Note: the PDK is modified. The flow below ran on ASAP7 with modified .lib files, in which the cells' delays, pin capacitances and power were randomly rescaled. The results are therefore not those of the original ASAP7. The other PDK files (.lef, .gds, wire RC) are unchanged.

**src/rtl/lc3_ir_fetch.sv**
```systemverilog
// lc3_ir_fetch
// Instruction-fetch stage of the simplified LC-3 datapath. Holds the PC and
// reads one instruction word at a time from instruction memory. Each word is
// latched into IR and offered to decode. The immediate fields of IR are
// broken out for the sign-extension units. A branch or jump target can be
// loaded into the PC on the cycle decode accepts the instruction.
//
// Flow: IDLE -> REQ (read outstanding) -> HOLD (IR offered) -> REQ or IDLE.
// Every output comes from a register or is a slice of one. No input reaches
// an output in the same cycle.

module lc3_ir_fetch #(
  parameter logic [15:0] RESET_PC = 16'h0000
) (
  input  logic        Clk,
  input  logic        Reset_n,
  input  logic        Run,

  // Instruction memory read port
  output logic [15:0] mem_addr,
  output logic        mem_rd,
  input  logic [15:0] mem_rdata,
  input  logic        mem_ack,

  // Hand-off to decode
  output logic        ir_valid,
  input  logic        ir_ready,

  // PC redirect from the address adder
  input  logic        redirect,
  input  logic [15:0] redirect_pc,

  // Architectural state and IR field breakout
  output logic [15:0] IR,
  output logic [15:0] PC,
  output logic [10:0] off11,
  output logic [8:0]  off9,
  output logic [5:0]  off6,
  output logic [4:0]  imm5,
  output logic [15:0] fetch_count
);

  typedef enum logic [1:0] {
    IDLE = 2'b00,
    REQ  = 2'b01,
    HOLD = 2'b10
  } state_t;

  state_t      state_q, state_d;
  logic [15:0] pc_q,    pc_d;
  logic [15:0] ir_q,    ir_d;
  logic [15:0] count_q, count_d;

  // Decode sees an instruction in HOLD, and it is taken when decode is ready.
  logic accept;
  assign accept = (state_q == HOLD) && ir_ready;

  // Next-state and next-value logic for the fetch sequencer.
  // NOTE: every variable gets a default at the top of the block. This way no
  // path leaves a value unassigned, and no latch is inferred.
  always_comb begin
    state_d = state_q;
    pc_d    = pc_q;
    ir_d    = ir_q;
    count_d = count_q;

    unique case (state_q)
      IDLE: begin
        if (Run) state_d = REQ;
      end

      REQ: begin
        // Run is not looked at here. An outstanding read always completes,
        // and the decision to go idle is made at accept.
        if (mem_ack) begin
          ir_d    = mem_rdata;
          pc_d    = pc_q + 16'd1;   // wraps 16'hFFFF -> 16'h0000
          state_d = HOLD;
        end
      end

      HOLD: begin
        if (accept) begin
          count_d = count_q + 16'd1;
          // The target is loaded as-is. The increment has already been
          // applied for the instruction being handed off.
          if (redirect) pc_d = redirect_pc;
          state_d = Run ? REQ : IDLE;
        end
      end

      default: begin
        state_d = IDLE;
      end
    endcase
  end

  // State register. Mem_ack outside REQ never reaches these flops because the
  // next-value logic only looks at it in REQ.
  // NOTE: sequential state uses non-blocking assignments only, so all flops
  // update together from values computed before the edge.
  // NOTE: IR and fetch_count are plain registers, not memory, so they are
  // reset to known values along with PC and the state.
  always_ff @(posedge Clk or negedge Reset_n) begin
    if (!Reset_n) begin
      state_q <= IDLE;
      pc_q    <= RESET_PC;
      ir_q    <= 16'h0000;
      count_q <= 16'h0000;
    end else begin
      state_q <= state_d;
      pc_q    <= pc_d;
      ir_q    <= ir_d;
      count_q <= count_d;
    end
  end

  // Outputs are decoded from registered state. mem_addr cannot move while
  // mem_rd is high, because PC only changes on the ack edge that leaves REQ.
  assign mem_rd      = (state_q == REQ);
  assign ir_valid    = (state_q == HOLD);
  assign mem_addr    = pc_q;
  assign PC          = pc_q;
  assign IR          = ir_q;
  assign fetch_count = count_q;

  // Immediate fields for the sign-extension units. These are pure slices of IR.
  assign off11 = ir_q[10:0];
  assign off9  = ir_q[8:0];
  assign off6  = ir_q[5:0];
  assign imm5  = ir_q[4:0];

endmodule

```
**config.mk**
```make
export PLATFORM = asap7
export DESIGN_NAME = lc3_ir_fetch
export DESIGN_NICKNAME = d
export VERILOG_FILES = /design/src/rtl/lc3_ir_fetch.sv
export SDC_FILE = /design/constraint.sdc
export NUM_CORES = 1
export LEC_CHECK = 0
export BC_NLDM_LIB_FILES = /design/modified/asap7sc7p5t_AO_RVT_FF_nldm_211120.lib /design/modified/asap7sc7p5t_INVBUF_RVT_FF_nldm_220122.lib /design/modified/asap7sc7p5t_OA_RVT_FF_nldm_211120.lib /design/modified/asap7sc7p5t_SIMPLE_RVT_FF_nldm_211120.lib /design/modified/asap7sc7p5t_SEQ_RVT_FF_nldm_220123.lib
export BUFFER_PORTS_ARGS = -buffer_cell BUFx2_ASAP7_75t_R
export CAP_MARGIN = 5
export CORE_MARGIN = 1
export CORE_UTILIZATION = 45
export CORNER = BC
export CTS_CLUSTER_SIZE = 24
export DETAILED_ROUTE_END_ITERATION = 6
export GPL_TIMING_DRIVEN = 0
export MAX_ROUTING_LAYER = M5
export PLACE_DENSITY = 0.73
export SLEW_MARGIN = 40
export SYNTH_ARGS = -nofsm -noshare
export SYNTH_HDL_FRONTEND = slang
export SYNTH_SLANG_ARGS = --single-unit
export TNS_END_PERCENT = 5
```
**constraint.sdc**
```tcl
# times in ps, capacitances in fF
create_clock -name Clk -period 290 [get_ports Clk]
set_clock_uncertainty 20 [all_clocks]
set_input_delay 14.5 -clock Clk [delete_from_list [all_inputs] [get_ports Clk]]
set_output_delay 14.5 -clock Clk [all_outputs]
set_load 5 [all_outputs]
```
**asap7_excerpts/config.mk**
```make
# From asap7/config.mk (excerpt)
# A value set with ?= is a default, which the design's own settings replace.
export DONT_USE_CELLS          = *x1p*_ASAP7* *xp*_ASAP7*
export DONT_USE_CELLS          += SDF* ICG*
export MIN_ROUTING_LAYER       ?= M2
export MIN_CLK_ROUTING_LAYER   ?= M4
export MAX_ROUTING_LAYER       ?= M7
```
**asap7_excerpts/tech.lef**
```lef
# From asap7/lef/asap7_tech_1x_201209.lef (excerpt)
LAYER M2
  TYPE ROUTING ;
  DIRECTION HORIZONTAL ;
  WIDTH 0.018 ;
  PITCH 0.045 0.036 ;
END M2
LAYER M3
  TYPE ROUTING ;
  DIRECTION VERTICAL ;
  PITCH 0.036 ;
  WIDTH 0.018 ;
END M3
LAYER M4
  TYPE ROUTING ;
  DIRECTION HORIZONTAL ;
  PITCH 0.048 ;
  WIDTH 0.024 ;
END M4
LAYER M5
  TYPE ROUTING ;
  DIRECTION VERTICAL ;
  PITCH 0.048 ;
  WIDTH 0.024 ;
END M5
LAYER M6
  TYPE ROUTING ;
  DIRECTION HORIZONTAL ;
  PITCH 0.064 ;
  WIDTH 0.032 ;
END M6
LAYER M7
  TYPE ROUTING ;
  DIRECTION VERTICAL ;
  PITCH 0.064 ;
  WIDTH 0.032 ;
  TYPE ROUTING ;
  DIRECTION VERTICAL ;
END M7
# From asap7/lef/asap7sc7p5t_28_R_1x_220121a.lef (excerpt)
SITE asap7sc7p5t
  CLASS CORE ;
  SIZE 0.054 BY 0.270 ;
END asap7sc7p5t
```
**asap7_excerpts/setRC.tcl**
```tcl
# From asap7/setRC.tcl (excerpt)
# Resistance in kohm and capacitance in fF, per um of wire. Final timing uses extracted values instead.
set_layer_rc -layer M2 -resistance 4.62311E-02 -capacitance 1.84542E-01
set_layer_rc -layer M3 -resistance 3.63251E-02 -capacitance 1.53955E-01
set_layer_rc -layer M4 -resistance 2.03083E-02 -capacitance 1.89434E-01
set_layer_rc -layer M5 -resistance 1.93005E-02 -capacitance 1.71593E-01
set_layer_rc -layer M6 -resistance 1.18619E-02 -capacitance 1.76146E-01
set_layer_rc -layer M7 -resistance 1.25311E-02 -capacitance 1.47030E-01
set_wire_rc -signal -resistance 3.23151E-02 -capacitance 1.73323E-01
set_wire_rc -clock -resistance 5.13971E-02 -capacitance 1.44549E-01
```
**asap7_excerpts/modified/cells.lib**
```liberty
/* modified .lib (not the original values) */
/* Excerpt of the modified library that the flow read. It holds, for a selection of cell families,
   the type with the most instances after synthesis of the first run. It also covers part of the
   worst setup path after synthesis of the first run. Some of that path's arcs have their delay
   table, with only the index points near the path's slews and loads. The other tables are samples,
   cut to their first index points. All files have the units and conditions of the first. Other
   cells, attributes and tables are omitted. */
/* /design/modified/asap7sc7p5t_AO_RVT_FF_nldm_211120.lib (modified) */
library (asap7sc7p5t_AO_RVT_FF_nldm_211120) {
  delay_model : table_lookup;
  capacitive_load_unit (1,ff);
  leakage_power_unit : "1pW";
  time_unit : "1ps";
  voltage_unit : "1V";
  nom_voltage : 0.77;
  lu_table_template (delay_template_7x7_x1) {
    variable_1 : input_net_transition;
    variable_2 : total_output_net_capacitance;
  }
  power_lut_template (power_template_7x7_x1) {
    variable_1 : input_transition_time;
    variable_2 : total_output_net_capacitance;
  }
  cell (AO21x1_ASAP7_75t_R) {
    area : 0.08748;
    leakage_power () {
      value : 83.6554;
    }
    pin (Y) {
      direction : output;
      function : "(A1 * A2) + (B)";
      timing () {
        related_pin : "A1";
        timing_sense : positive_unate;
        timing_type : combinational;
        cell_rise (delay_template_7x7_x1) {
          index_1 ("5, 10");
          index_2 ("0.72, 1.44");
          values ( \
            "10.4597, 12.3893", \
            "11.2044, 13.1372" \
          );
        }
      }
      internal_power () {
        related_pin : "B";
        when : "(!A1 * !A2)";
        rise_power (power_template_7x7_x1) {
          index_1 ("5, 10");
          index_2 ("0.72, 1.44");
          values ( \
            "0.139511, 0.146074", \
            "0.132812, 0.138212" \
          );
        }
      }
    }
    pin (A1) {
      direction : input;
      capacitance : 0.564207;
    }
    pin (A2) {
      direction : input;
      capacitance : 0.577097;
    }
    pin (B) {
      direction : input;
      capacitance : 0.577361;
    }
  }
}
/* /design/modified/asap7sc7p5t_INVBUF_RVT_FF_nldm_220122.lib (modified) */
library (asap7sc7p5t_INVBUF_RVT_FF_nldm_211120) {
  lu_table_template (delay_template_7x7_x1) {
    variable_1 : input_net_transition;
    variable_2 : total_output_net_capacitance;
  }
  power_lut_template (power_template_7x7_x1) {
    variable_1 : input_transition_time;
    variable_2 : total_output_net_capacitance;
  }
  cell (BUFx2_ASAP7_75t_R) {
    area : 0.0729;
    leakage_power () {
      value : 66.1037;
    }
    pin (Y) {
      direction : output;
      function : "A";
      internal_power () {
        related_pin : "A";
        rise_power (power_template_7x7_x1) {
          index_1 ("5, 10");
          index_2 ("1.44, 2.88");
          values ( \
            "0.304164, 0.318045", \
            "0.29506, 0.307147" \
          );
        }
      }
    }
    pin (A) {
      direction : input;
      capacitance : 0.536649;
    }
  }
  cell (BUFx6f_ASAP7_75t_R) {
    area : 0.1458;
    pin (Y) {
      direction : output;
      function : "A";
      timing () {
        related_pin : "A";
        timing_sense : positive_unate;
        timing_type : combinational;
        cell_fall (delay_template_7x7_x1) {
          index_1 ("10, 20, 40");
          index_2 ("2.88, 5.76");
          values ( \
            "13.6324, 15.2838", \
            "16.7694, 18.4464", \
            "21.2718, 23.0418" \
          );
        }
      }
    }
    pin (A) {
      direction : input;
      capacitance : 1.23984;
    }
  }
  cell (INVx1_ASAP7_75t_R) {
    area : 0.04374;
    leakage_power () {
      value : 29.3546;
    }
    pin (Y) {
      direction : output;
      function : "!A";
    }
    pin (A) {
      direction : input;
      capacitance : 0.64953;
    }
  }
  cell (INVx4_ASAP7_75t_R) {
    area : 0.08748;
    pin (Y) {
      direction : output;
      function : "!A";
      timing () {
        related_pin : "A";
        timing_sense : negative_unate;
        timing_type : combinational;
        cell_fall (delay_template_7x7_x1) {
          index_1 ("20, 40, 80, 160");
          index_2 ("2.88, 5.76");
          values ( \
            "9.55433, 13.3255", \
            "11.9547, 17.0492", \
            "14.7905, 21.5136", \
            "17.724, 26.7515" \
          );
        }
      }
    }
    pin (A) {
      direction : input;
      capacitance : 2.46364;
    }
  }
}
/* /design/modified/asap7sc7p5t_OA_RVT_FF_nldm_211120.lib (modified) */
library (asap7sc7p5t_OA_RVT_FF_nldm_211120) {
  lu_table_template (delay_template_7x7_x1) {
    variable_1 : input_net_transition;
    variable_2 : total_output_net_capacitance;
  }
  cell (OAI21x1_ASAP7_75t_R) {
    area : 0.11664;
    leakage_power () {
      value : 51.2818;
    }
    pin (Y) {
      direction : output;
      function : "(!A1 * !A2) + (!B)";
      timing () {
        related_pin : "A1";
        timing_sense : negative_unate;
        timing_type : combinational;
        cell_rise (delay_template_7x7_x1) {
          index_1 ("5, 10, 20");
          index_2 ("0.72, 1.44");
          values ( \
            "7.24289, 9.06304", \
            "8.67304, 10.4646", \
            "11.0598, 13.2758" \
          );
        }
      }
    }
    pin (A1) {
      direction : input;
      capacitance : 1.1029;
    }
    pin (A2) {
      direction : input;
      capacitance : 0.960239;
    }
    pin (B) {
      direction : input;
      capacitance : 1.22721;
    }
  }
}
/* /design/modified/asap7sc7p5t_SIMPLE_RVT_FF_nldm_211120.lib (modified) */
library (asap7sc7p5t_SIMPLE_RVT_FF_nldm_250407) {
  lu_table_template (delay_template_7x7) {
    variable_1 : input_net_transition;
    variable_2 : total_output_net_capacitance;
  }
  cell (AND3x1_ASAP7_75t_R) {
    area : 0.08748;
    cell_leakage_power : 34.1756;
    leakage_power () {
      value : 34.1756;
    }
    pin (Y) {
      direction : output;
      function : "(A * B * C)";
      timing () {
        related_pin : "A";
        timing_sense : positive_unate;
        timing_type : combinational;
        cell_rise (delay_template_7x7) {
          index_1 ("5, 10");
          index_2 ("0.72, 1.44, 2.88");
          values ( \
            "11.0637, 12.8619, 15.9323", \
            "11.9458, 13.7339, 16.7996" \
          );
        }
      }
    }
    pin (A) {
      direction : input;
      capacitance : 0.581457;
    }
    pin (B) {
      direction : input;
      capacitance : 0.545078;
    }
    pin (C) {
      direction : input;
      capacitance : 0.574421;
    }
  }
  cell (NAND2x1_ASAP7_75t_R) {
    area : 0.08748;
    cell_leakage_power : 69.3717;
    leakage_power () {
      value : 69.3717;
    }
    pin (Y) {
      direction : output;
      function : "(!A) + (!B)";
      timing () {
        related_pin : "A";
        timing_sense : negative_unate;
        timing_type : combinational;
        cell_rise (delay_template_7x7) {
          index_1 ("5, 10, 20");
          index_2 ("0.72, 1.44, 2.88");
          values ( \
            "6.7468, 8.48876, 11.8749", \
            "8.17276, 9.92513, 13.3343", \
            "10.696, 12.7811, 16.3247" \
          );
        }
      }
    }
    pin (A) {
      direction : input;
      capacitance : 1.18688;
    }
    pin (B) {
      direction : input;
      capacitance : 1.1886;
    }
  }
  cell (NOR2x1_ASAP7_75t_R) {
    area : 0.08748;
    cell_leakage_power : 40.8269;
    leakage_power () {
      value : 40.8269;
    }
    pin (Y) {
      direction : output;
      function : "(!A * !B)";
      timing () {
        related_pin : "A";
        timing_sense : negative_unate;
        timing_type : combinational;
        cell_rise (delay_template_7x7) {
          index_1 ("5, 10, 20");
          index_2 ("0.72, 1.44");
          values ( \
            "5.69748, 7.28375", \
            "6.72087, 8.35777", \
            "8.03932, 9.99096" \
          );
        }
      }
    }
    pin (A) {
      direction : input;
      capacitance : 1.01318;
    }
    pin (B) {
      direction : input;
      capacitance : 1.0269;
    }
  }
  cell (OR4x1_ASAP7_75t_R) {
    area : 0.10206;
    cell_leakage_power : 43.7057;
    leakage_power () {
      value : 43.7057;
    }
    pin (Y) {
      direction : output;
      function : "(A) + (B) + (C) + (D)";
    }
    pin (A) {
      direction : input;
      capacitance : 0.538683;
    }
    pin (B) {
      direction : input;
      capacitance : 0.503189;
    }
    pin (C) {
      direction : input;
      capacitance : 0.502114;
    }
    pin (D) {
      direction : input;
      capacitance : 0.516963;
    }
  }
  cell (OR4x2_ASAP7_75t_R) {
    area : 0.11664;
    pin (Y) {
      direction : output;
      function : "(A) + (B) + (C) + (D)";
      timing () {
        related_pin : "B";
        timing_sense : positive_unate;
        timing_type : combinational;
        cell_fall (delay_template_7x7) {
          index_1 ("10, 20");
          index_2 ("2.88, 5.76");
          values ( \
            "27.9644, 32.2664", \
            "29.6951, 33.9959" \
          );
        }
      }
    }
    pin (A) {
      direction : input;
      capacitance : 0.538701;
    }
    pin (B) {
      direction : input;
      capacitance : 0.503455;
    }
    pin (C) {
      direction : input;
      capacitance : 0.50158;
    }
    pin (D) {
      direction : input;
      capacitance : 0.516366;
    }
  }
  cell (TIEHIx1_ASAP7_75t_R) {
    area : 0.04374;
    cell_leakage_power : 0.864846;
    leakage_power () {
      value : 0.864846;
    }
    pin (H) {
      direction : output;
      function : "1";
    }
  }
  cell (XNOR2x1_ASAP7_75t_R) {
    area : 0.17496;
    pin (Y) {
      direction : output;
      function : "(A * B) + (!A * !B)";
      timing () {
        related_pin : "B";
        timing_sense : non_unate;
        timing_type : combinational;
        cell_rise (delay_template_7x7) {
          index_1 ("5, 10, 20, 40");
          index_2 ("0.72, 1.44");
          values ( \
            "9.13725, 11.5045", \
            "10.6109, 12.9637", \
            "12.7889, 15.5354", \
            "16.0395, 19.3293" \
          );
        }
      }
    }
    pin (A) {
      direction : input;
      capacitance : 1.86615;
    }
    pin (B) {
      direction : input;
      capacitance : 1.88616;
    }
  }
  cell (XNOR2x2_ASAP7_75t_R) {
    area : 0.16038;
    cell_leakage_power : 109.599;
    leakage_power () {
      value : 109.599;
    }
    pin (Y) {
      direction : output;
      function : "(A * B) + (!A * !B)";
    }
    pin (A) {
      direction : input;
      capacitance : 1.20129;
    }
    pin (B) {
      direction : input;
      capacitance : 1.12592;
    }
  }
}
/* /design/modified/asap7sc7p5t_SEQ_RVT_FF_nldm_220123.lib (modified) */
library (asap7sc7p5t_SEQ_RVT_FF_nldm_220123) {
  lu_table_template (delay_template_7x7) {
    variable_1 : input_net_transition;
    variable_2 : total_output_net_capacitance;
  }
  power_lut_template (passive_power_template_7x1) {
    variable_1 : input_transition_time;
  }
  cell (DFFASRHQNx1_ASAP7_75t_R) {
    area : 0.37908;
    leakage_power () {
      value : 200.205;
    }
    pin (QN) {
      direction : output;
      function : "IQN";
      timing () {
        related_pin : "CLK";
        timing_sense : non_unate;
        timing_type : rising_edge;
        cell_rise (delay_template_7x7) {
          index_1 ("5, 10");
          index_2 ("2.88, 5.76");
          values ( \
            "52.3251, 63.2612", \
            "54.0517, 64.9856" \
          );
        }
      }
    }
    pin (CLK) {
      direction : input;
      capacitance : 0.583656;
      internal_power () {
        when : "(!D * !RESETN * !SETN * !QN)";
        rise_power (passive_power_template_7x1) {
          index_1 ("5, 10");
          values ( \
            "0.36126, 0.356033" \
          );
        }
      }
    }
    pin (D) {
      direction : input;
      capacitance : 0.723178;
    }
    pin (RESETN) {
      direction : input;
      capacitance : 0.931374;
    }
    pin (SETN) {
      direction : input;
      capacitance : 1.35077;
    }
    ff (IQN,IQNN) {
      clear : "!SETN";
      clocked_on : "CLK";
      next_state : "!D";
      preset : "!RESETN";
    }
  }
}
```
Results with the modified .lib:
; ---- Word level (Yosys, flattened, before mapping)
; Index checks and enable logic that the tools add are counted.
[word_totals]
word_cells = 28
out_inout_bits = 97
rom_bits = 0
in_bits = 38
ram_bits = 0
mem_count = 0
reg_bits = 50
latch_bits = 0
[op_classes]
shift = 0
bitwise = 0
div_mod_pow = 0
reduce_logical = 7
n_addsub = 2
mul = 0
n_eq_ne = 6
order_cmp = 0
mux = 9
[op_table]
columns = cell, count
row1 = $mux W16, 3
row2 = $add A16 B1 Y16 const B, 2
row3 = $pmux W16 S2, 1
row4 = $mux W2, 3
row5 = $ne A2 B1 Y1 const B, 3
row6 = $pmux W2 S3, 1
row7 = $reduce_and A2 Y1, 2
row8 = $reduce_and A4 Y1, 1
row9 = $reduce_and A3 Y1, 1
row10 = $eq A2 B1 Y1 const B, 1
row11 = $eq A2 B2 Y1 const B, 1
row12 = $logic_not A2 Y1, 1
row13 = $ne A2 B2 Y1 const B, 1
row14 = $reduce_bool A2 Y1, 1
row15 = $logic_and A1 B1 Y1, 1
row16 = $mux W1, 1

; ---- Logic depth before layout (Yosys ltp)
; Gate-level depths: netlist of the first run.
[depth]
word_depth = 4
mapped_depth = 7
depth_no_buf = 6

; ---- Worst setup path before layout of the first run
; Ideal clock, no wire load.
[synth_path]
kind = reg2reg
from = register state_q[0]
to = register count_q[14], in the netlist fetch_count[14]
setup_ps = 18.8
n_path_buf = 1
required_ps = 251.2
path_stages_with_launch = 7
setup_slack_ps = 59.7
synth_period_minus_slack_ps = 230.3
arrival_time_ps = 191.5
cell_sequence = DFFASRHQNx1 -> INVx4 -> OR4x2 -> OR5x1 -> BUFx6f -> OR5x1 -> XNOR2x1
[synth_between]
elab_chain_len = 3
[synth_lines]
columns = element, line_no
row1 = start: declaration, 49  ; state_t state_q, state_d;
row2 = start signal: assignment, 111  ; state_q <= state_d;
row3 = $eq A2 B2 Y1 *, "56, 67"
row4 = $logic_and A1 B1 Y1, 56  ; assign accept = (state_q == HOLD) && ir_ready;
row5 = $reduce_and A2 Y1 (no source line) *, --
row6 = end signal: assignment, 114  ; count_q <= count_d;
row7 = end: declaration, 52  ; logic [15:0] count_q, count_d;
; Every way passes the cells marked *; elsewhere a longest branch is shown, timed or not.
; A chain may end at the register's enable or synchronous reset.

; ---- Final worst setup path of the first run
[layout_path]
from = register state_q[1]
to = output ir_valid
[layout_between]
elab_chain_len = 1
[layout_lines]
columns = element, line_no
row1 = $eq A2 B2 Y1, 121  ; assign ir_valid = (state_q == HOLD);
row2 = end: declaration, 26  ; output logic ir_valid,
; No other way between the ends.

; ---- Cells and area after synthesis of the first run, for the excerpt's cell types
[synth_cells_by_type]
columns = cell_type, count, total_area_um2
row1 = BUFx2, 58, 4.228
row2 = INVx1, 57, 2.493
row3 = DFFASRHQNx1, 50, 18.954
row4 = AO21x1, 36, 3.149
row5 = NOR2x1, 20, 1.750
row6 = OAI21x1, 10, 1.166
row7 = OR4x1, 9, 0.919
row8 = XNOR2x2, 7, 1.123
row9 = XNOR2x1, 6, 1.050
row10 = AND3x1, 5, 0.437
row11 = OR4x2, 2, 0.233
row12 = BUFx6f, 1, 0.146
row13 = INVx4, 1, 0.087
row14 = NAND2x1, 1, 0.087
row15 = TIEHIx1, 1, 0.044
row16 = types not in the excerpt (14), 57, 6.182
row17 = total, 321, 42.049

; ---- Cell delays on the worst setup path before layout of the first run
; Ideal clock, no wire load.
[synth_launch]
kind = reg2reg
launch_clk_at_ps = 0.0
[synth_arcs]
columns = cell_type, arc, edges, input_transition_ps, fanout, load_fF, arc_delay_ps, out_arrival_ps
row1 = DFFASRHQNx1, CLK to QN, rise to rise, 0.0, 6, 5.48, 60.5, 60.5
row2 = INVx4, A to Y, rise to fall, 47.7, 6, 3.75, 14.1, 74.6
row3 = OR4x2, B to Y, fall to fall, 18.5, 6, 3.91, 31.0, 105.6
row4 = OR5x1, D to Y, fall to fall, 15.3, 1, 1.24, 28.8, 134.4
row5 = BUFx6f, A to Y, fall to fall, 11.8, 9, 5.45, 15.7, 150.0
row6 = OR5x1, D to Y, fall to fall, 8.3, 1, 1.89, 29.8, 179.9
row7 = XNOR2x1, B to Y, fall to rise, 14.5, 1, 0.72, 11.6, 191.5
[synth_path_end]
arrival_time_ps = 191.5
required_ps = 251.2
setup_slack_ps = 59.7

Results with the modified .lib:
==> results of run 1 <==
-- critical path, stage by stage, from the launching register on --
cell,delay [ps]
DFFASRHQNx1,61
INVx1,31
NAND2x1,25
INVx2,23
BUFx2,29
BUFx2,25
-- timing repair --
item / CTS / global route
hold buffers: 118 / 20
hold endpoints to repair: 88 / 42
resized for setup: 0 / 1
setup endpoints to repair: 0 / 1
-- per-layer routing --
layer / up-vias / wire (um) / GRT usage
M1: 1597 / - / -
M2: 2144 / 373 / 0.195
M3: 280 / 554 / 0.200
M4: 82 / 90 / 0.0195
M5: 0 / 76 / 0.0444
M6: 0 / 0 / -
M7: - / 0 / -
-- cell families (layout without fill, tap and decap cells) --
kind of cell              Yosys count  in the layout  share of synthesized area
other                               1             50                    0.00104
AOI/OAI and AO/OA                  74             74                      0.182
buffers and inverters             117            399                      0.165
and+or+nand+nor                    66             66                      0.149
DFF                                50             50                      0.451
xor gates and xnor gates           13             13                     0.0517
-- how the worst max path moves through the flow --
stage / from / to / slack (ps) / cells after the start
floorplan: state_q[0] / fetch_count[14] / 60 / 6
global placement: state_q[0] / fetch_count[14] / 50 / 6
detailed placement: state_q[0] / fetch_count[14] / 50 / 6
CTS: state_q[1] / ir_valid / 3 / 5
global route: state_q[1] / ir_valid / 3 / 5
finish: state_q[1] / ir_valid / 17 / 5
-- per-stage QoR --
step | hold WS, ps | instances | power, mW | cell area [um^2] | utilization
3_3_place_gp | 6.38 | 574 | 1.88 | 56.0 | 0.617
3_5_place_dp | 6.39 | 574 | 1.89 | 56.0 | 0.617
4_1_cts | -11.9 | 700 | 2.19 | 65.3 | 0.719
6_report | 1.09 | 722 | 2.21 | 67.3 | 0.741
5_1_grt | 0.0893 | 722 | 2.28 | 67.3 | 0.741
2_1_floorplan | -24.6 | 370 | 1.50 | 44.2 | -
-- flip-flops by register name, indices dropped and copies added, names as in the netlist --
register and flops:
fetch_count 16, IR 16, PC 16, state_q 2
-- power by group through the flow --
stage | clock network [mW] | registers [mW] | logic (mW)
4_1_cts | 0.150 | 0.530 | 1.52
3_3_place_gp | 0 | 0.536 | 1.35
2_1_floorplan | 0 | 0.524 | 0.973
6_report | 0.149 | 0.531 | 1.53
5_1_grt | 0.157 | 0.539 | 1.58
3_5_place_dp | 0 | 0.539 | 1.35
-- final cells by class --
cell class                      count  share of cell area
Sequential cell                    50               0.282
Multi-Input combinational cell    153               0.239
Clock buffer                        6             0.00758
Clock inverter                      2             0.00260
Tie cell                           50              0.0325
Timing Repair Buffer              274               0.302
Tap cell                           70              0.0303
Inverter                           58              0.0386
Buffer                             59              0.0650
-- cell usage after synthesis (all sizes together) (3+ instances only) --
master	count	area share
OR2	7	0.015
AND2	4	0.0083
OR4	11	0.027
DFFASRHQN	50	0.45
OA21	8	0.019
OAI21	10	0.028
AND3	5	0.010
OR5	3	0.0083
INV	58	0.061
OR3	12	0.027
BUF	59	0.10
AO22	10	0.031
NOR2	20	0.042
AO32	7	0.019
XNOR2	13	0.052
AO21	36	0.075
==> results.sh, run 1 <==
export IMPL_htree_levels=2
export IMPL_clockBufferDepth=2
export IMPL_netlist_area_um2=42.0
export IMPL_yosysWarnings=1
export IMPL_detailed_place_hpwl_um=749
export IMPL_multi_input_area_um2=16.1
export IMPL_grt_use_total=0.123
export IMPL_setup_slack_ps=16.5
export IMPL_end_kind="primary output"
export IMPL_rsz0062_at_grt="no"
export IMPL_hold_violations=0
export IMPL_finalNetCount=689
export IMPL_worstSetupPathType="reg -> out"
export IMPL_power_density_mw_per_mm2=32900
export IMPL_place_ws_ps=49.7
export IMPL_p_seq_frac=0.240
export IMPL_cp_max_fo=10
export IMPL_outcome="completed"
export IMPL_syn_inst=321
export IMPL_root_buffer="BUFx2"
export IMPL_clkPwrFrac=0.067
export IMPL_worstHoldEndpoint="PC[4]"
export IMPL_final_cell_mix="BUFx2, INVx1, DFFASRHQNx1, TIEHIx1, AO21x1"
export IMPL_seq_area_frac_synth=0.451
export IMPL_avgSynthCellArea_um2=0.131
export IMPL_yosysUniqueCellTypes=29
export IMPL_drv_cap=0
export IMPL_wl_mm=1.10
export IMPL_io_pins=135
export IMPL_cp_start_kind="flip-flop"
export IMPL_wl_per_cell_um=1.52
export IMPL_worst_pin_slew_ps=70.7
export IMPL_dieHeight_um=11.7
export IMPL_vdd_drop_max_uv=13000
export IMPL_clkLatencyLatePin_ps=45
export IMPL_worstRegToRegCells=8
export IMPL_grt_max_degree=51
export IMPL_num_antenna_cells=0
export IMPL_p_int_mw=1.27
export IMPL_die_x_um=11.7
export IMPL_hp_start="redirect_pc[4]"
export IMPL_via_count=4103
export IMPL_p_leak_nw=27.6
export IMPL_drv_slew=0
export IMPL_fin_crit_sh=0.943
export IMPL_dieArea_um2=136
export IMPL_area_growth_pct=60.0
export IMPL_drtPass1Iterations=2
export IMPL_fmax_mhz=3660
export IMPL_switching_power_mw=0.945
export IMPL_postRouteAntennaNets=0
export IMPL_core_um2=90.8
export IMPL_viasPerCell=5.68
export IMPL_p_sw_frac=0.427
export IMPL_cts_buffers_inserted=5
export IMPL_n_fill_cell=468
export IMPL_r2r_end="PC[9]"
export IMPL_combinationalPowerShare=0.693
export IMPL_ys_ff_latch=50
export IMPL_cts_tree="built"
export IMPL_final_common_cell="BUFx2"
export IMPL_drcViolationCount=0
export IMPL_hold_depth=6
export IMPL_setup_viol=0
export IMPL_yosys_most_used_dff="DFFASRHQNx1"
export IMPL_min_period_ps=273
export IMPL_async_flop_share=1.00
export IMPL_grt_pass1_vias=3884
export IMPL_max_slew_margin_rel=0.779
export IMPL_cts_sinks=50
export IMPL_grt_overflow=0
export IMPL_hold_path_class="in -> reg"
export IMPL_rows=35
export IMPL_arrival_ps=239
export IMPL_seqCellArea_um2=19.0
export IMPL_port_buffers=134
export IMPL_place_congestion=0.640
export IMPL_fin_setup_tns_ps=0
export IMPL_timing_rr_start="state_q[1]"
export IMPL_worstPathRequired_ps=256
export IMPL_clk_pin_slew_ps=40
export IMPL_drive_above_1_share=0.574
export IMPL_cts_setup_buffers=0
export IMPL_drtIter0Drc=71
export IMPL_start_util=0.463
export IMPL_r2r_setup_slack_ps=30
export IMPL_grt_pass1_wl_mm=1.71
Note: power is estimated with default switching activity, not from simulation.
==> inputs of run 2 (changes only) <==
- ABC_AREA: default -> 1
- PLACE_DENSITY: 0.73 -> default
- PLACE_DENSITY_LB_ADDON: default -> 0.2
Results with the modified .lib:
==> run 2 against run 1 <==
- final cell count grew 13%
- power grew 11%
- register-to-register slack lost 9.9 ps
- critical path depth grew 5
- sequential power is essentially flat
- design area grew 12%
- largest cell class unchanged
- largest power group unchanged
==> results.sh, run 2 <==
export IMPL_outcome="completed"
export IMPL_drive_above_1_share=0.520
export IMPL_cts_buffers_inserted=5
export IMPL_dieArea_um2=156
export IMPL_yosysUniqueCellTypes=26
export IMPL_placedCellCount=662
export IMPL_vdd_drop_max_uv=11100
export IMPL_grt_pass1_vias=4691
export IMPL_rsz0062_at_grt="no"
export IMPL_yosysMostFrequentCell="BUFx2"
export IMPL_cp_max_fo=10
export IMPL_start_util=0.462
export IMPL_place_congestion=0.628
export IMPL_fin_crit_sh=0.931
export IMPL_clkLatencyLatePin_ps=46
export IMPL_p_leak_nw=31.9
export IMPL_grt_use_total=0.135
export IMPL_area_growth_pct=52.8
export IMPL_synthXorXnorAreaFrac=0.0260
export IMPL_hold_path_class="in -> reg"
export IMPL_hold_violations=0
export IMPL_p_int_mw=1.37
export IMPL_drtIter0Drc=57
export IMPL_io_pins=135
export IMPL_worstSetupPathType="reg -> reg"
export IMPL_wl_mm=1.25
export IMPL_avgSynthCellArea_um2=0.123
export IMPL_p_sw_frac=0.440
export IMPL_layoutNonFillerInstCount=815
export IMPL_wl_per_cell_um=1.54
export IMPL_setup_viol=0
export IMPL_async_flop_share=1.00
export IMPL_place_ws_ps=55.5
export IMPL_synth_common_cells="BUFx2, INVx1, DFFASRHQNx1, NOR2x1, AO21x1"
export IMPL_drv_slew=0
export IMPL_combinationalPowerShare=0.707
export IMPL_power_density_mw_per_mm2=32500
export IMPL_max_slew_margin_rel=0.753
export IMPL_via_count=4546
export IMPL_rows=38
export IMPL_drtPass1Iterations=4
export IMPL_arrival_ps=283
export IMPL_grt_max_degree=20
export IMPL_htree_levels=2
export IMPL_postRouteAntennaNets=0
export IMPL_clk_pin_slew_ps=41
export IMPL_synth_adder_area_share=0
export IMPL_port_buffers=133
export IMPL_cts_tree="built"
export IMPL_end_kind="flip-flop"
export IMPL_worst_pin_slew_ps=79.0
export IMPL_yosys_most_used_dff="DFFASRHQNx1"
export IMPL_min_period_ps=270
export IMPL_seq_area_frac_synth=0.384
export IMPL_setup_slack_ps=20.0
export IMPL_dr_wl_m4_um=120
export IMPL_detailed_place_hpwl_um=882
export IMPL_wl_m2_um=442
export IMPL_dieHeight_um=12.5
export IMPL_fin_util=0.705
export IMPL_final_cell_mix="BUFx2, INVx1, DFFASRHQNx1, TIEHIx1, NOR2x1"
export IMPL_p_total_mw=2.45
export IMPL_die_x_um=12.5
export IMPL_worstPathRequired_ps=303
export IMPL_cp_start_kind="flip-flop"
export IMPL_drv_cap=0
export IMPL_fin_setup_tns_ps=0
export IMPL_cp_top_family="buffers and inverters"
export IMPL_fmax_mhz=3700
export IMPL_syn_inst=402
export IMPL_grt_overflow=0
export IMPL_netlist_top_cells_area="DFFASRHQNx1, NOR2x1, BUFx2"
export IMPL_yosysWarnings=1
export IMPL_p_seq_frac=0.216
export IMPL_synth_comb_area_leader="simple AND/OR/NAND/NOR gates"
export IMPL_cp_slowest_cell="DFFASRHQNx1"
export IMPL_cts_sinks=50
export IMPL_wl_m3_um=622
export IMPL_yosysTopAreaCellShare=0.384
export IMPL_path_buf_inv=5
export IMPL_synth_compound_area_frac=0.194
export IMPL_viasPerCell=5.58
export IMPL_drcViolationCount=0
export IMPL_finalNetCount=776
export IMPL_slowest_delay_ps=72
export IMPL_clockBufferDepth=2
export IMPL_root_buffer="BUFx2"
export IMPL_num_antenna_cells=0
export IMPL_final_common_cell="BUFx2"
export IMPL_path_cells="INVx2 > NOR2x2 > NAND2x2 > OAI21x1 > INVx4 > BUFx12f > OAI21x1 > BUFx2 > OAI21x1 > BUFx2"
export IMPL_grt_pass1_wl_mm=2.07
export IMPL_crit_path_frequent_cell="OAI21x1"
export IMPL_switching_power_mw=1.08
export IMPL_ys_ff_latch=50
export IMPL_clkPwrFrac=0.077
export IMPL_synth_simple_area_share=0.253
export IMPL_synth_top_area_cell="DFFASRHQNx1"
export IMPL_netlist_area_um2=49.4
export IMPL_core_um2=107
run 2: cell type report:
class | count | area, um^2
fillers | 591 | 31.5
clock inverters | 1 | 0.102
flip-flops and latches | 50 | 19.0
plain buffers | 59 | 4.52
inverters | 56 | 2.52
multi-input cells | 236 | 23.3
well taps | 76 | 2.22
clock buffers | 7 | 0.787
tie cells | 50 | 2.19
repair buffers | 280 | 20.8
run 2: logic make-up (layout without fill, tap and decap cells):
logic type                after synthesis  in the layout
AOI/OAI and AO/OA                      90             90
and+or+nand+nor                       138            138
DFF                                    50             50
xor gates and xnor gates                8              8
other                                   1             50
buffers and inverters                 115            403
run 2: layer usage:
| metal | vias up | share of wire | GRT usage |
|---|---|---|---|
| M1 | 1849 | - | - |
| M2 | 2367 | 0.35 | 0.210 |
| M3 | 253 | 0.50 | 0.221 |
| M4 | 77 | 0.096 | 0.0406 |
| M5 | 0 | 0.053 | 0.0341 |
| M6 | 0 | 0 | - |
| M7 | - | 0 | - |
run 2: path summary, 6_finish.rpt:
path / startpoint / end / slack [ps] / depth (start not counted)
min in group asynchronous: Reset_n / IR[9] / 3 / 6
worst min-delay path: ir_ready / fetch_count[13] / 3 / 6
worst min register to register: fetch_count[10] / fetch_count[10] / 32 / 1
worst max-delay path: state_q[0] / PC[8] / 20 / 10
max in group asynchronous: Reset_n / fetch_count[5] / 162 / 8
worst max register to register: state_q[0] / PC[8] / 20 / 10
run 2: metrics by stage:
| stage | area (um^2) | hold WS (ps) |
|---|---|---|
| 2_1_floorplan | 51.5 | -24.6 |
| 3_3_place_gp | 63.4 | 8.74 |
| 3_5_place_dp | 64.0 | 3.07 |
| 4_1_cts | 74.8 | -27.8 |
| 5_1_grt | 75.4 | 1.28 |
| 6_report | 75.4 | 2.76 |
run 2: timing repair:
item,CTS,global route
endpoints found under the hold margin,82,10
hold buffers,136,9
resized for setup,0,0
setup buffers,0,0
run 2: tightest hold or removal path: stages:
cell     delay [ps]
BUFx2            10
BUFx2            12
BUFx2            14
BUFx2            19
AO21x1           13
OAI21x1           5
run 2: power groups by stage:
stage               combinational, mW  clock, mW  sequential (mW)
finish                           1.73      0.190            0.529
global route                     1.80      0.197            0.536
CTS                              1.72      0.190            0.528
detailed placement               1.54          0            0.536
floorplan                        1.14          0            0.524
global placement                 1.52          0            0.534
==> inputs of run 3 (changes only) <==
- ABC_AREA: 1 -> 0
Results with the modified .lib:
==> run 3 against run 2 <==
- the run now ends with negative hold slack unresolved
- design area fell by 9.1%
- final cell count is 9.7% lower
- setup slack worse by 10 ps
- critical path depth fell by 5
- power down 8.7%
- count of clock-buffer cells in the layout is 2 lower
- sequential power is essentially flat
- non-clock buffer count up 8
==> results.sh, run 3 (same netlist as run 1, synthesis figures left out) <==
export IMPL_worstPathRequired_ps=256
export IMPL_drtIter0Drc=81
export IMPL_cts_buffers_inserted=5
export IMPL_via_count=4208
export IMPL_clkLatencyLatePin_ps=47
export IMPL_hold_path_class="in -> async"
export IMPL_root_buffer="BUFx2"
export IMPL_drtPass1Iterations=4
export IMPL_use_m2=0.213
export IMPL_slowest_delay_ps=62
export IMPL_wl_mm=1.17
export IMPL_cts_tree="built"
export IMPL_grt_use_total=0.130
export IMPL_worst_pin_slew_ps=61.7
export IMPL_wl_m2_um=398
export IMPL_drcViolationCount=0
export IMPL_fmax_mhz=3570
export IMPL_grt_pass1_vias=3947
export IMPL_crit_path_frequent_cell="BUFx2"
export IMPL_drive_above_1_share=0.583
export IMPL_p_leak_nw=28.1
export IMPL_wl_m3_um=578
export IMPL_detailed_place_hpwl_um=760
export IMPL_final_common_cell="BUFx2"
export IMPL_dr_wl_m4_um=119
export IMPL_m3_usage=0.205
export IMPL_gr_usage_m4=0.0296
export IMPL_rows=35
export IMPL_setup_viol=0
export IMPL_outcome="finished with violations"
export IMPL_die_x_um=11.7
export IMPL_drv_cap=0
export IMPL_finalNetCount=703
export IMPL_cp_max_fo=10
export IMPL_grt_overflow=0
export IMPL_dieArea_um2=136
export IMPL_vdd_drop_max_uv=13000
export IMPL_grt_busiest_layer="M2"
export IMPL_grt_pass1_wl_mm=1.79
export IMPL_dieHeight_um=11.7
export IMPL_cts_sinks=50
export IMPL_hold_violations=1
export IMPL_min_period_ps=280
export IMPL_place_congestion=0.594
export IMPL_final_cell_mix="BUFx2, INVx1, DFFASRHQNx1, TIEHIx1, AO21x1"
export IMPL_arrival_ps=246
export IMPL_clockBufferDepth=2
export IMPL_cp_start_kind="flip-flop"
export IMPL_start_util=0.463
export IMPL_cp_slowest_cell="DFFASRHQNx1"
export IMPL_io_pins=135
export IMPL_num_antenna_cells=0
export IMPL_htree_levels=2
export IMPL_fin_crit_sh=0.967
export IMPL_area_growth_pct=63.1
export IMPL_core_um2=90.8
export IMPL_design_area_um2=68.6
export IMPL_postRouteAntennaNets=0
export IMPL_grt_max_degree=51
export IMPL_n_fill_cell=469
export IMPL_drv_slew=0
export IMPL_port_buffers=134
export IMPL_hold_ws_ps=-0.00677
export IMPL_power_density_mw_per_mm2=32600
export IMPL_clk_pin_slew_ps=42
export IMPL_placement_cell_area_um2=56.0
export IMPL_end_kind="primary output"
export IMPL_path_cells="INVx1 > NAND2x1 > INVx2 > BUFx2 > BUFx2"
export IMPL_worstSetupPathType="reg -> out"
export IMPL_violations="negative hold slack"
export IMPL_p_total_mw=2.24
export IMPL_wl_per_cell_um=1.58
export IMPL_viasPerCell=5.72
export IMPL_max_slew_margin_rel=0.807
## run 3: cell types whose count changed in the layout (fill, tap and decap cells not counted), sizes merged, moves of 5 or more
cell	before	now
NAND2	31	1
NOR2	48	20
AND3	32	5
OAI21	31	10
AOI21	17	2
XNOR2	0	13
AND2	16	4
OR3	0	12
OR4	0	11
AO22	0	10
XOR2	8	0
AO32	0	7
BUF	346	352
OA21	3	8
## run 3: worst paths after layout
check	startpoint	end	slack [ps]	depth (start not counted)
min in group Clk	mem_rdata[2]	IR[2]	0.4	6
worst max-delay path	state_q[1]	ir_valid	10	5
worst min register to register	fetch_count[15]	fetch_count[15]	33	2
worst min-delay path	Reset_n	PC[6]	-0.007	6
worst max register to register	state_q[1]	PC[9]	26	8
max in group asynchronous	Reset_n	fetch_count[6]	169	8
## run 3: final cells by class
| class | count | area [um^2] | share of cell area |
|---|---|---|---|
| tap | 70 | 2.04 | 0.0298 |
| sequential | 50 | 19.0 | 0.276 |
| tie | 50 | 2.19 | 0.0319 |
| timing repair buffer | 288 | 21.4 | 0.313 |
| buffer | 59 | 4.37 | 0.0638 |
| multi-input combinational | 153 | 16.1 | 0.235 |
| clock buffer | 5 | 0.365 | 0.00531 |
| inverter | 58 | 2.60 | 0.0378 |
| clock inverter | 3 | 0.539 | 0.00787 |
## run 3: what timing repair did
| action | CTS | global route |
|---|---|---|
| endpoints found under the setup margin | 1 | 0 |
| hold endpoints to repair | 88 | 73 |
| resized for setup | 1 | 0 |
| hold buffers | 118 | 34 |
| setup buffers | 0 | 0 |
## run 3: worst max-delay path: cells and delay by family, from the launching register on
family | cells | cell delay, ps
buffers and inverters | 4 | 109
DFF | 1 | 62
and+or+nand+nor | 1 | 25
## run 3: stage by stage
step                TNS [ps]  cells   util  setup slack, ps  hold WS (ps)
global route          -0.189    736  0.755           -0.189        -0.299
detailed placement         0    574  0.617             49.6          6.57
global placement           0    574  0.617             50.6          6.38
CTS                        0    700  0.721             10.8         -23.0
finish                     0    736  0.755             9.68      -0.00677
floorplan                  0    370      -             59.7         -24.6
## run 3: routing by layer
metal	vias up	share of wire
M1	1624	-
M2	2164	0.34
M3	343	0.50
M4	77	0.10
M5	0	0.061
M6	0	0
M7	-	0
## run 3: power breakdown
group	switching (mW)	internal, mW	total [mW]
sequential	0.100	0.432	0.532
clock	0.105	0.0420	0.147
combinational	0.761	0.798	1.56
